**src/rtl/uart_rx_pkg.sv**
```systemverilog
// Shared types and constants for the UART receive frame controller:
// FSM state encoding, oversampling decision point and parity-type codes.
package uart_rx_pkg;

    typedef enum logic [2:0] {
        ST_IDLE   = 3'd0,
        ST_START  = 3'd1,
        ST_DATA   = 3'd2,
        ST_PARITY = 3'd3,
        ST_STOP   = 3'd4
    } rx_state_e;

    localparam int unsigned OVERSAMPLE    = 8;
    localparam logic [2:0]  DECISION_EDGE = 3'(OVERSAMPLE - 1);

    localparam logic PAR_EVEN = 1'b0;
    localparam logic PAR_ODD  = 1'b1;

endpackage

```
**src/rtl/uart_rx_frame_ctrl_if.sv**
```systemverilog
// Signal bundle between the RX line/sampler/consumer side (master) and the
// frame controller (slave).
interface uart_rx_frame_ctrl_if #(
    parameter int DATA_WIDTH = 8
);
    logic                  RX_IN;
    logic [3:0]            Prescale;
    logic                  PAR_EN;
    logic                  PAR_TYP;
    logic                  Sampled_bit;
    logic [2:0]            Edge_count;
    logic [DATA_WIDTH-1:0] P_DATA;
    logic                  Data_valid;
    logic                  Par_err;
    logic                  Stp_err;

    modport master (
        output RX_IN, Prescale, PAR_EN, PAR_TYP, Sampled_bit,
        input  Edge_count, P_DATA, Data_valid, Par_err, Stp_err
    );

    modport slave (
        input  RX_IN, Prescale, PAR_EN, PAR_TYP, Sampled_bit,
        output Edge_count, P_DATA, Data_valid, Par_err, Stp_err
    );

endinterface

```
**src/rtl/edge_bit_counter.sv**
```systemverilog
// Oversampling edge counter (wraps 7->0) and bit counter that advances on
// each edge-counter wrap; both hold while disabled and clear synchronously.
module edge_bit_counter
    import uart_rx_pkg::*;
(
    input  logic       clk,
    input  logic       rst_n,
    input  logic       en,
    input  logic       clr,
    output logic [2:0] edge_count,
    output logic [3:0] bit_count
);

    logic [2:0] edge_q, edge_d;
    logic [3:0] bit_q,  bit_d;

    always_comb begin
        // NOTE: every comb output gets a default first so no path can infer a latch.
        edge_d = edge_q;
        bit_d  = bit_q;
        if (clr) begin
            edge_d = '0;
            bit_d  = '0;
        end else if (en) begin
            edge_d = edge_q + 3'd1;
            if (edge_q == DECISION_EDGE) begin
                bit_d = bit_q + 4'd1;
            end
        end
    end

    // NOTE: state registers use non-blocking assignments so all flops update together.
    always_ff @(posedge clk or negedge rst_n) begin
        if (!rst_n) begin
            edge_q <= '0;
            bit_q  <= '0;
        end else begin
            edge_q <= edge_d;
            bit_q  <= bit_d;
        end
    end

    assign edge_count = edge_q;
    assign bit_count  = bit_q;

endmodule

```
**src/rtl/uart_rx_frame_ctrl.sv**
```systemverilog
// UART receive frame controller: start detection, LSB-first deserialization,
// optional parity and stop checks, one-cycle result strobes.
module uart_rx_frame_ctrl
    import uart_rx_pkg::*;
#(
    parameter int DATA_WIDTH = 8
) (
    input  logic                Clk,
    input  logic                Rst,
    uart_rx_frame_ctrl_if.slave rx_if
);

    rx_state_e             state_q, state_d;
    logic [DATA_WIDTH-1:0] shift_q, shift_d;
    logic [DATA_WIDTH-1:0] p_data_q, p_data_d;
    logic                  data_valid_q, data_valid_d;
    logic                  par_err_q, par_err_d;
    logic                  stp_err_q, stp_err_d;
    logic                  bad_q, bad_d;
    logic                  par_en_q, par_en_d;
    logic                  par_typ_q, par_typ_d;

    logic [2:0] edge_count;
    logic [3:0] bit_count;
    logic       cnt_en;
    logic       cnt_clr;
    logic       decision;
    logic       exp_parity;

    assign cnt_en     = (state_q != ST_IDLE);
    assign cnt_clr    = cnt_en && (state_d == ST_IDLE);
    assign decision   = (edge_count == 3'(rx_if.Prescale - 4'd1));
    assign exp_parity = (par_typ_q == PAR_EVEN) ? (^shift_q) : ~(^shift_q);

    edge_bit_counter u_edge_bit_counter (
        .clk        (Clk),
        .rst_n      (Rst),
        .en         (cnt_en),
        .clr        (cnt_clr),
        .edge_count (edge_count),
        .bit_count  (bit_count)
    );

    always_comb begin
        state_d      = state_q;
        shift_d      = shift_q;
        p_data_d     = p_data_q;
        data_valid_d = 1'b0;
        par_err_d    = 1'b0;
        stp_err_d    = 1'b0;
        bad_d        = bad_q;
        par_en_d     = par_en_q;
        par_typ_d    = par_typ_q;

        unique case (state_q)
            ST_IDLE: begin
                if (!rx_if.RX_IN) begin
                    state_d   = ST_START;
                    par_en_d  = rx_if.PAR_EN;
                    par_typ_d = rx_if.PAR_TYP;
                end
            end
            ST_START: begin
                if (decision) begin
                    state_d = rx_if.Sampled_bit ? ST_IDLE : ST_DATA;
                end
            end
            ST_DATA: begin
                if (decision) begin
                    // Shifting in at the MSB leaves the first bit received at bit 0.
                    shift_d = {rx_if.Sampled_bit, shift_q[DATA_WIDTH-1:1]};
                    if (bit_count == 4'(DATA_WIDTH)) begin
                        state_d = par_en_q ? ST_PARITY : ST_STOP;
                    end
                end
            end
            ST_PARITY: begin
                if (decision) begin
                    if (rx_if.Sampled_bit != exp_parity) begin
                        par_err_d = 1'b1;
                        bad_d     = 1'b1;
                    end
                    state_d = ST_STOP;
                end
            end
            ST_STOP: begin
                if (decision) begin
                    if (!rx_if.Sampled_bit) begin
                        stp_err_d = 1'b1;
                    end else if (!bad_q) begin
                        p_data_d     = shift_q;
                        data_valid_d = 1'b1;
                    end
                    bad_d   = 1'b0;
                    state_d = ST_IDLE;
                end
            end
            default: state_d = ST_IDLE;
        endcase
    end

    always_ff @(posedge Clk or negedge Rst) begin
        if (!Rst) begin
            state_q      <= ST_IDLE;
            // NOTE: the shift register is a plain register file, not a memory, so it is reset with everything else.
            shift_q      <= '0;
            p_data_q     <= '0;
            data_valid_q <= 1'b0;
            par_err_q    <= 1'b0;
            stp_err_q    <= 1'b0;
            bad_q        <= 1'b0;
            par_en_q     <= 1'b0;
            par_typ_q    <= 1'b0;
        end else begin
            state_q      <= state_d;
            shift_q      <= shift_d;
            p_data_q     <= p_data_d;
            data_valid_q <= data_valid_d;
            par_err_q    <= par_err_d;
            stp_err_q    <= stp_err_d;
            bad_q        <= bad_d;
            par_en_q     <= par_en_d;
            par_typ_q    <= par_typ_d;
        end
    end

    assign rx_if.Edge_count = edge_count;
    assign rx_if.P_DATA     = p_data_q;
    assign rx_if.Data_valid = data_valid_q;
    assign rx_if.Par_err    = par_err_q;
    assign rx_if.Stp_err    = stp_err_q;

endmodule

```
**src/flat_wrapper.sv**
```systemverilog
// flat-port wrapper written by rule: the top's interface ports become plain ports
module uart_rx_frame_ctrl_flat import uart_rx_pkg::*;
#(
    parameter int DATA_WIDTH = 8
)
  (Clk, Rst, rx_if_RX_IN, rx_if_Prescale, rx_if_PAR_EN, rx_if_PAR_TYP, rx_if_Sampled_bit, rx_if_Edge_count, rx_if_P_DATA, rx_if_Data_valid, rx_if_Par_err, rx_if_Stp_err);
  uart_rx_frame_ctrl_if #(.DATA_WIDTH(DATA_WIDTH)) rx_if_i ();
  input  logic Clk;
  input  logic Rst;
  input wire logic [$bits(rx_if_i.RX_IN)-1:0] rx_if_RX_IN;
  input wire logic [$bits(rx_if_i.Prescale)-1:0] rx_if_Prescale;
  input wire logic [$bits(rx_if_i.PAR_EN)-1:0] rx_if_PAR_EN;
  input wire logic [$bits(rx_if_i.PAR_TYP)-1:0] rx_if_PAR_TYP;
  input wire logic [$bits(rx_if_i.Sampled_bit)-1:0] rx_if_Sampled_bit;
  output wire logic [$bits(rx_if_i.Edge_count)-1:0] rx_if_Edge_count;
  output wire logic [$bits(rx_if_i.P_DATA)-1:0] rx_if_P_DATA;
  output wire logic [$bits(rx_if_i.Data_valid)-1:0] rx_if_Data_valid;
  output wire logic [$bits(rx_if_i.Par_err)-1:0] rx_if_Par_err;
  output wire logic [$bits(rx_if_i.Stp_err)-1:0] rx_if_Stp_err;
  assign rx_if_i.RX_IN = rx_if_RX_IN;
  assign rx_if_i.Prescale = rx_if_Prescale;
  assign rx_if_i.PAR_EN = rx_if_PAR_EN;
  assign rx_if_i.PAR_TYP = rx_if_PAR_TYP;
  assign rx_if_i.Sampled_bit = rx_if_Sampled_bit;
  assign rx_if_Edge_count = rx_if_i.Edge_count;
  assign rx_if_P_DATA = rx_if_i.P_DATA;
  assign rx_if_Data_valid = rx_if_i.Data_valid;
  assign rx_if_Par_err = rx_if_i.Par_err;
  assign rx_if_Stp_err = rx_if_i.Stp_err;
  uart_rx_frame_ctrl #(.DATA_WIDTH(DATA_WIDTH)) u_core (.Clk(Clk), .Rst(Rst), .rx_if(rx_if_i));
endmodule
```
**config.mk**
```make
export PLATFORM = asap7
export DESIGN_NAME = uart_rx_frame_ctrl_flat
export DESIGN_NICKNAME = d
export VERILOG_FILES = /design/src/rtl/uart_rx_pkg.sv /design/src/rtl/uart_rx_frame_ctrl_if.sv /design/src/rtl/edge_bit_counter.sv /design/src/rtl/uart_rx_frame_ctrl.sv /design/src/flat_wrapper.sv
export SDC_FILE = /design/constraint.sdc
export NUM_CORES = 1
export LEC_CHECK = 0
export ABC_AREA = 1
export BUFFER_PORTS_ARGS = -buffer_cell BUFx2_ASAP7_75t_R
export CAP_MARGIN = 40
export CELL_PAD_IN_SITES_DETAIL_PLACEMENT = 0
export CELL_PAD_IN_SITES_GLOBAL_PLACEMENT = 1
export CORE_MARGIN = 1
export CORE_UTILIZATION = 47
export CORNER = TC
export CTS_CLUSTER_SIZE = 16
export DETAILED_ROUTE_END_ITERATION = 16
export PLACE_DENSITY = 0.83
export SYNTH_ARGS = -nofsm -noshare
export SYNTH_HDL_FRONTEND = slang
export SYNTH_SLANG_ARGS = --single-unit
export TNS_END_PERCENT = 5
```
**constraint.sdc**
```tcl
# times in ps, capacitances in fF
create_clock -name Clk -period 290 [get_ports Clk]
set_input_delay 14.5 -clock Clk [delete_from_list [all_inputs] [get_ports Clk]]
set_output_delay 14.5 -clock Clk [all_outputs]
set_load 1 [all_outputs]
```
==> results by group, run 1 <==
Min path
  • Worst hold-check path type: primary input to asynchronous set/reset pin

Clocking
  • H-tree levels: 2
  • Number of sinks handled by clock tree synthesis: 32
  • Latest clock arrival within the worst-skew pair: 50 ps
  • Num CTS Buffers: 5
  • Clock Tree Root: BUFx2_ASAP7_75t_R
  • Clock transition at the registers of the reported paths: 30 ps
  • Clock tree from TritonCTS: done
  • Post CTS Setup Buffer Count: 0
  • Clk buf depth: 2

Cells and area
  • Fraction of layout cells with a size suffix above 1: 30.4%
  • Multi-input gate area: 13.6 sq um
  • Number of antenna cells inserted: 0
  • Sequential cell area: 12.1 sq um
  • Number of filler cells placed in the layout: 341
  • Net total in the final layout: 273
  • Area growth from synthesis to layout: 21.7%

Setup path
  • Critical path's slowest cell: DFFASRHQNx1_ASAP7_75t_R
  • Critical Path AT: 311 ps
  • Highest cell delay on the worst timing path: 81 ps
  • Series of cell instances along the critical path: XOR2x2, NAND2x2, NAND2x2, NOR2x2, AND4x1, BUFx6f, NAND2x1, OAI21x1
  • CP Max Fanout: 9
  • CP dominant cell by count: NAND2x2_ASAP7_75t_R
  • Data required, critical path: 321 ps
  • Type of element capturing the critical path: flop
  • Sort of element at the start of the critical path: flop
  • Category of the most critical setup path: flop to flop

Routing
  • M2 Routed Length: 156 microns
  • Routed length per placed instance: 1.28 microns
  • Routed length on M4: 22 microns
  • Sum of routed wire length over all layers: 408 microns
  • Initial DRC count: 22
  • Count of antenna-violating nets left after detailed routing: 0
  • Via density per instance: 5.38
  • Number of detailed-route iterations in the first pass: 3
  • M3 wirelength from detailed routing: 213 microns
  • Number of vias after detailed routing: 1715
  • Post-detailed-route DRC marker count: 0

Power
  • Switching share of total power: 41.5%
  • Internal portion of total power: 0.455 mW
  • Fraction of power consumed by sequential logic: 32.0%
  • Cell leakage power: 22.4 nW
  • Switching power: 0.323 mW
  • Share of power burned in the clock network: 9.9%
  • Pwr/cell area: 23000 mW/mm^2
  • Worst VDD drop: 5190 uV
  • Tot Pwr: 0.779 mW
  • Part of the total power dissipated in combinational logic: 58.1%

Timing
  • Number of max-slew violations in the final report: 0
  • Min Clock Period, post-route: 280 ps
  • Setup skew after layout: 4.75 ps
  • Slew HR: 56.5%
  • Actual transition at the worst max-transition pin: 139 ps
  • Endpoints failing hold: 3
  • Upper clock frequency limit: 3570 MHz
  • Total Negative Setup Slacks: 0 ps
  • Final worst-path cycle share: 96.6%
  • Setup-violating endpoint count in the final report: 0
  • RSZ-0062 raised after global routing: no
  • Final worst hold slack: -0.514 ps

Global route
  • Maximum number of pins on one net before global-route repair: 33
  • Aggregate global-route resource usage: 5.99%
  • Total congestion overflow: 0
  • Wire length of the first global-routing pass: 702 microns
  • Number of global-route vias before repair: 1640

Yosys
  • Seq/Total Area, Yosys: 43.7%
  • Most instantiated library cell after synthesis: INVx1_ASAP7_75t_R
  • Cells after synthesis: 193
  • Synthesis-stage register bit count: 32
  • Cell area after synthesis: 27.8 sq um
  • Average footprint of a synthesized cell: 0.144 sq um
  • Share of synthesized flip-flops with an asynchronous set or reset: 100%
  • Cell taking the most area after synthesis: DFFASRHQNx1_ASAP7_75t_R
  • Count of synthesis-stage warnings from yosys: 1
  • Count of unique library cells instantiated by Yosys: 25
  • Cell types occupying the most area after synthesis: DFFASRHQNx1_ASAP7_75t_R 44%, XOR2x2_ASAP7_75t_R 9.2%, OAI21x1_ASAP7_75t_R 6.7%
  • Most used standard cells in the synthesized netlist: 35 x INVx1_ASAP7_75t_R, 32 x DFFASRHQNx1_ASAP7_75t_R, 18 x NOR2x1_ASAP7_75t_R
  • Fraction of post-synthesis cell area in the top cell type by area: 43.7%
  • Top_reg_cell synth: DFFASRHQNx1_ASAP7_75t_R

Place
  • IO buf count: 22
  • Last weighted congestion value of the routability-driven placer: 0.541
  • Post-DP HPWL: 318 microns

Status
  • Run status: complete, but fails checks
  • Violations in the final reports: negative hold slack

Floorplan
  • Standard-cell row count: 28
  • Chip Height: 9.69 microns
  • Die X-Extent: 9.69 microns
  • Number of ports placed on the die boundary: 24
  • Floorplan core area: 57.6 sq um
  • Initial cell density of the core: 48.3%
  • Die outline area: 93.9 sq um

Flow run
  • Max cap viols: 0
[per-layer routing]
metal | share of wire (%) | GRT usage (%)
M7 | 0 | 0
M6 | 0 | 0
M5 | 3.7 | 2.25
M4 | 5.4 | 2.07
M3 | 52 | 12.1
M2 | 38 | 12.8
[flip-flops by register name, indices dropped and copies added (netlist names), 3 cells and up]
signal,flops
u_core.rx_if.P_DATA,8
u_core.shift_q,8
u_core.u_edge_bit_counter.edge_count,3
u_core.u_edge_bit_counter.bit_count,4
u_core.state_q,3
[kinds of logic (layout without fill, tap and decap cells)]
logic type	Yosys count	count (layout)	synth area share (%)
buffers and inverters	40	79	7.45
XOR/XNOR	19	19	11.0
AO/OA/AOI/OAI	39	39	15.1
other	1	32	0.157
flip-flops	32	32	43.7
AND/OR/NAND/NOR	62	62	22.7
[power by group through the flow]
stage	logic (mW)	registers, mW	clock network, mW
5_1_grt	0.474	0.254	0.0830
2_1_floorplan	0.394	0.246	0
4_1_cts	0.457	0.250	0.0791
3_5_place_dp	0.453	0.254	0
6_report	0.452	0.250	0.0768
3_3_place_gp	0.450	0.253	0
[path summary, 6_finish.rpt]
check                           slack (ps)                endpoint  cells past startpoint                               startpoint
worst max register to register          10  u_core.rx_if.P_DATA[4]                      8  u_core.u_edge_bit_counter.edge_count[1]
max in group asynchronous              258       u_core.shift_q[3]                      2                                      Rst
min in group Clk                        13        u_core.par_typ_q                      4                            rx_if_PAR_TYP
worst min register to register          55  u_core.rx_if.P_DATA[5]                      1                   u_core.rx_if.P_DATA[5]
worst min-delay path                  -0.5            u_core.bad_q                      2                                      Rst
worst max-delay path                    10  u_core.rx_if.P_DATA[4]                      8  u_core.u_edge_bit_counter.edge_count[1]
[worst max-delay path, delay by kind of cell (launching register included)]
kind                   cells  cell delay, ps
AO/OA/AOI/OAI              1               9
AND/OR/NAND/NOR            5              98
flip-flops                 1              81
buffers and inverters      1              25
XOR/XNOR                   1              46
[through the flow]
stage               hold WS (ps)  util, %  instance area [sq um]  cells  setup slack [ps]
CTS                         1.49     58.6                   33.7    318              6.94
detailed placement          39.3     56.6                   32.6    304              4.28
global placement            39.1     56.6                   32.6    304              5.27
finish                    -0.514     58.7                   33.8    319              9.75
floorplan                  -6.66        -                   29.1    224              11.3
global route                2.31     58.7                   33.8    319             0.890
[repair_timing]
action	in CTS	in global routing
hold buffers	7	1
setup endpoints to repair	0	8
gates resized for setup	0	1
endpoints found under the hold margin	37	1
[area by class of cell]
type                            count  share of cell area (%)
Multi-Input combinational cell    120                    40.1
Sequential cell                    32                    35.9
Timing Repair Buffer               37                    8.62
Tap cell                           56                    4.83
Inverter                           35                    4.53
Tie cell                           32                    4.14
Clock buffer                        7                    1.90
[layout by cell type (no fill, tap or decap)]
| cell | synthesis | final |
|---|---|---|
| AND3x2_ASAP7_75t_R | 1 | 2 |
| XOR2x2_ASAP7_75t_R | 16 | 16 |
| OAI21x1_ASAP7_75t_R | 16 | 16 |
| DFFASRHQNx1_ASAP7_75t_R | 32 | 32 |
| OAI22x1_ASAP7_75t_R | 1 | 1 |
| OR5x1_ASAP7_75t_R | 1 | 1 |
| INVx1_ASAP7_75t_R | 35 | 35 |
| NAND2x2_ASAP7_75t_R | 5 | 5 |
| XNOR2x2_ASAP7_75t_R | 3 | 3 |
| AO21x1_ASAP7_75t_R | 13 | 13 |
| BUFx2_ASAP7_75t_R | 1 | 36 |
| AND2x2_ASAP7_75t_R | 2 | 2 |
| BUFx6f_ASAP7_75t_R | 2 | 2 |
| AND4x1_ASAP7_75t_R | 1 | 1 |
| BUFx3_ASAP7_75t_R | 2 | 5 |
| AND3x1_ASAP7_75t_R | 7 | 6 |
| OR2x2_ASAP7_75t_R | 1 | 1 |
| NAND2x1_ASAP7_75t_R | 15 | 15 |
| NAND3x1_ASAP7_75t_R | 2 | 2 |
| NOR2x1_ASAP7_75t_R | 18 | 18 |
| OR4x2_ASAP7_75t_R | 1 | 1 |
| NOR2x2_ASAP7_75t_R | 6 | 6 |
| BUFx10_ASAP7_75t_R | 0 | 1 |
| OR3x1_ASAP7_75t_R | 2 | 2 |
| AOI21x1_ASAP7_75t_R | 9 | 9 |
| TIEHIx1_ASAP7_75t_R | 1 | 32 |
No activity file was read; power rests on OpenSTA's default activity.
==> inputs of run 2 (changes only) <==
--- a/config.mk
+++ b/config.mk
@@ -8,14 +8,16 @@
 export ABC_AREA = 1
 export BUFFER_PORTS_ARGS = -buffer_cell BUFx2_ASAP7_75t_R
 export CAP_MARGIN = 40
-export CELL_PAD_IN_SITES_DETAIL_PLACEMENT = 0
+export CELL_PAD_IN_SITES_DETAIL_PLACEMENT = 1
 export CELL_PAD_IN_SITES_GLOBAL_PLACEMENT = 1
 export CORE_MARGIN = 1
 export CORE_UTILIZATION = 47
 export CORNER = TC
+export CTS_CLUSTER_DIAMETER = 25
 export CTS_CLUSTER_SIZE = 16
 export DETAILED_ROUTE_END_ITERATION = 16
 export PLACE_DENSITY = 0.83
+export RECOVER_POWER = 25
 export SYNTH_ARGS = -nofsm -noshare
 export SYNTH_HDL_FRONTEND = slang
 export SYNTH_SLANG_ARGS = --single-unit
==> results by group, run 2 (synthesis gave the netlist of run 1 again) <==
Routing
  • Number of detailed-route iterations in the first pass: 2 (-1)
  • Via density per instance: 5.55 (+3.2%)
  • Number of vias after detailed routing: 1792 (+4.5%)
  • Routed length per placed instance: 1.41 microns (+9.9%)
  • Post-detailed-route DRC marker count: 0 (unchanged)
  • Initial DRC count: 47 (+110%)
  • Count of antenna-violating nets left after detailed routing: 0 (unchanged)
  • Sum of routed wire length over all layers: 454 microns (+11%)

Cells and area
  • Final non-filler cell area: 34.1 sq um (+0.86%)
  • Net total in the final layout: 276 (+1.1%)
  • Commonest cells after routing, fill and taps aside: 38 x BUFx2_ASAP7_75t_R, 35 x INVx1_ASAP7_75t_R, 32 x DFFASRHQNx1_ASAP7_75t_R, 32 x TIEHIx1_ASAP7_75t_R, 18 x NOR2x1_ASAP7_75t_R
  • Area growth from synthesis to layout: 22.7%
  • Most common cell after layout, fill and taps aside: BUFx2_ASAP7_75t_R
  • Number of antenna cells inserted: 0 (unchanged)
  • Final cell count without fillers: 323 (+1.3%)
  • Share of the core filled with cells: 59.2% (+0.51 points)
  • Fraction of layout cells with a size suffix above 1: 31.5% (+1.0 points)

Global route
  • Maximum number of pins on one net before global-route repair: 25 (-24%)
  • Total congestion overflow: 0 (unchanged)
  • Aggregate global-route resource usage: 6.71% (+0.72 points)
  • Number of global-route vias before repair: 1800 (+9.8%)
  • Wire length of the first global-routing pass: 780 microns (+11%)

Floorplan
  • Floorplan core area: 57.6 sq um (unchanged)
  • Chip Height: 9.69 microns (unchanged)
  • Standard-cell row count: 28 (unchanged)
  • Number of ports placed on the die boundary: 24 (unchanged)
  • Initial cell density of the core: 48.3% (unchanged)
  • Die outline area: 93.9 sq um (unchanged)
  • Die X-Extent: 9.69 microns (unchanged)

Timing
  • Upper clock frequency limit: 3570 MHz (+0.10%)
  • RSZ-0062 raised after global routing: no
  • Setup-violating endpoint count in the final report: 0 (unchanged)
  • Final worst-path cycle share: 96.5% (-0.098 points)
  • Slew HR: 65.9% (+9.4 points)
  • Final worst hold slack: 4.57 ps (+5.08 ps)
  • Actual transition at the worst max-transition pin: 109 ps (-30.0 ps)
  • Setup skew after layout: 4.98 ps (+0.231 ps)
  • Fin worst setup slack: 10.0 ps (+0.284 ps)
  • Total Negative Setup Slacks: 0 ps (unchanged)
  • Number of max-slew violations in the final report: 0 (unchanged)
  • Min Clock Period, post-route: 280 ps (-0.284 ps)
  • Endpoints failing hold: 0 (-3)

Setup path
  • CP Max Fanout: 7 (-2)
  • Category of the most critical setup path: flop to flop
  • Critical Path AT: 313 ps (+2 ps)
  • Data required, critical path: 323 ps (+2 ps)
  • Sort of element at the start of the critical path: flop
  • Type of element capturing the critical path: flop

Clocking
  • Num CTS Buffers: 5 (unchanged)
  • Clk buf depth: 2 (unchanged)
  • Clock tree from TritonCTS: done
  • Number of sinks handled by clock tree synthesis: 32 (unchanged)
  • H-tree levels: 2 (unchanged)
  • Latest clock arrival within the worst-skew pair: 51 ps (about the same)
  • Clock Tree Root: BUFx2_ASAP7_75t_R
  • Clock transition at the registers of the reported paths: 29 ps (about the same)

Status
  • Run status: finished clean

Place
  • Last weighted congestion value of the routability-driven placer: 0.541 (unchanged)
  • Setup slack after placement: 1.99 ps (-2.29 ps)
  • IO buf count: 22 (unchanged)
  • Post-DP HPWL: 341 microns (+7.2%)
  • Post-Place Cells: 304 (unchanged)
  • Area after DPL: 32.6 sq um (unchanged)

Power
  • Worst VDD drop: 5150 uV (-0.87%)
  • Pwr/cell area: 23200 mW/mm^2 (+0.52%)
  • Cell leakage power: 22.7 nW (+1.3%)
  • Tot Pwr: 0.790 mW (+1.4%)

Flow run
  • Max cap viols: 0 (unchanged)

Min path
  • Worst hold-check path type: primary input to asynchronous set/reset pin
-- run 2: path summary, 6_finish.rpt --
kind,to,slack (ps),cells past startpoint,from
min in group Clk,u_core.par_en_q,13,4,rx_if_PAR_EN
worst min register to register,u_core.rx_if.P_DATA[6],55,1,u_core.rx_if.P_DATA[6]
worst max register to register,u_core.u_edge_bit_counter.bit_count[1],10,8,u_core.u_edge_bit_counter.edge_count[1]
max in group asynchronous,u_core.shift_q[5],209,4,Rst
worst min-delay path,u_core.rx_if.Stp_err,5,3,Rst
worst max-delay path,u_core.u_edge_bit_counter.bit_count[1],10,8,u_core.u_edge_bit_counter.edge_count[1]
-- run 2: layout make-up --
cell class	count	area (sq um)
Fill cell	447	23.5
Multi-Input combinational cell	120	13.6
Sequential cell	32	12.1
Timing Repair Buffer	40	3.15
Tap cell	56	1.63
Inverter	35	1.53
Tie cell	32	1.40
Clock buffer	7	0.612
Clock inverter	1	0.0875
-- run 2: routing by layer --
metal | wire (microns) | part of all wire (%) | track usage [%] | vias up
M3 | 240 | 53 | 14.0 | 59
M2 | 171 | 38 | 14.2 | 1005
M7 | 0 | 0 | 0 | -
M4 | 22 | 4.8 | 1.89 | 18
M1 | - | - | - | 710
M5 | 19 | 4.2 | 2.54 | 0
M6 | 0 | 0 | 0 | 0
-- run 2: what timing repair did --
action,CTS,global route
endpoints found under the hold margin,37,0
setup buffers,0,1
hold buffers,10,0
endpoints found under the setup margin,0,13
gates resized for setup,0,1
-- run 2: worst max-delay path: stages, from the launching register on --
cell                     delay [ps]
DFFASRHQNx1_ASAP7_75t_R          80
XOR2x2_ASAP7_75t_R               45
NOR2x2_ASAP7_75t_R               14
NOR2x2_ASAP7_75t_R               15
NAND2x2_ASAP7_75t_R              23
AOI21x1_ASAP7_75t_R              19
NAND2x2_ASAP7_75t_R              20
NOR2x2_ASAP7_75t_R               27
AOI21x1_ASAP7_75t_R              16
-- run 2: power breakdown --
| group | internal, mW | switching, mW | total (mW) |
|---|---|---|---|
| Sequential | 0.195 | 0.0543 | 0.249 |
| Combinational | 0.227 | 0.234 | 0.461 |
| Clock | 0.0341 | 0.0455 | 0.0796 |
| Total | 0.456 | 0.333 | 0.790 |
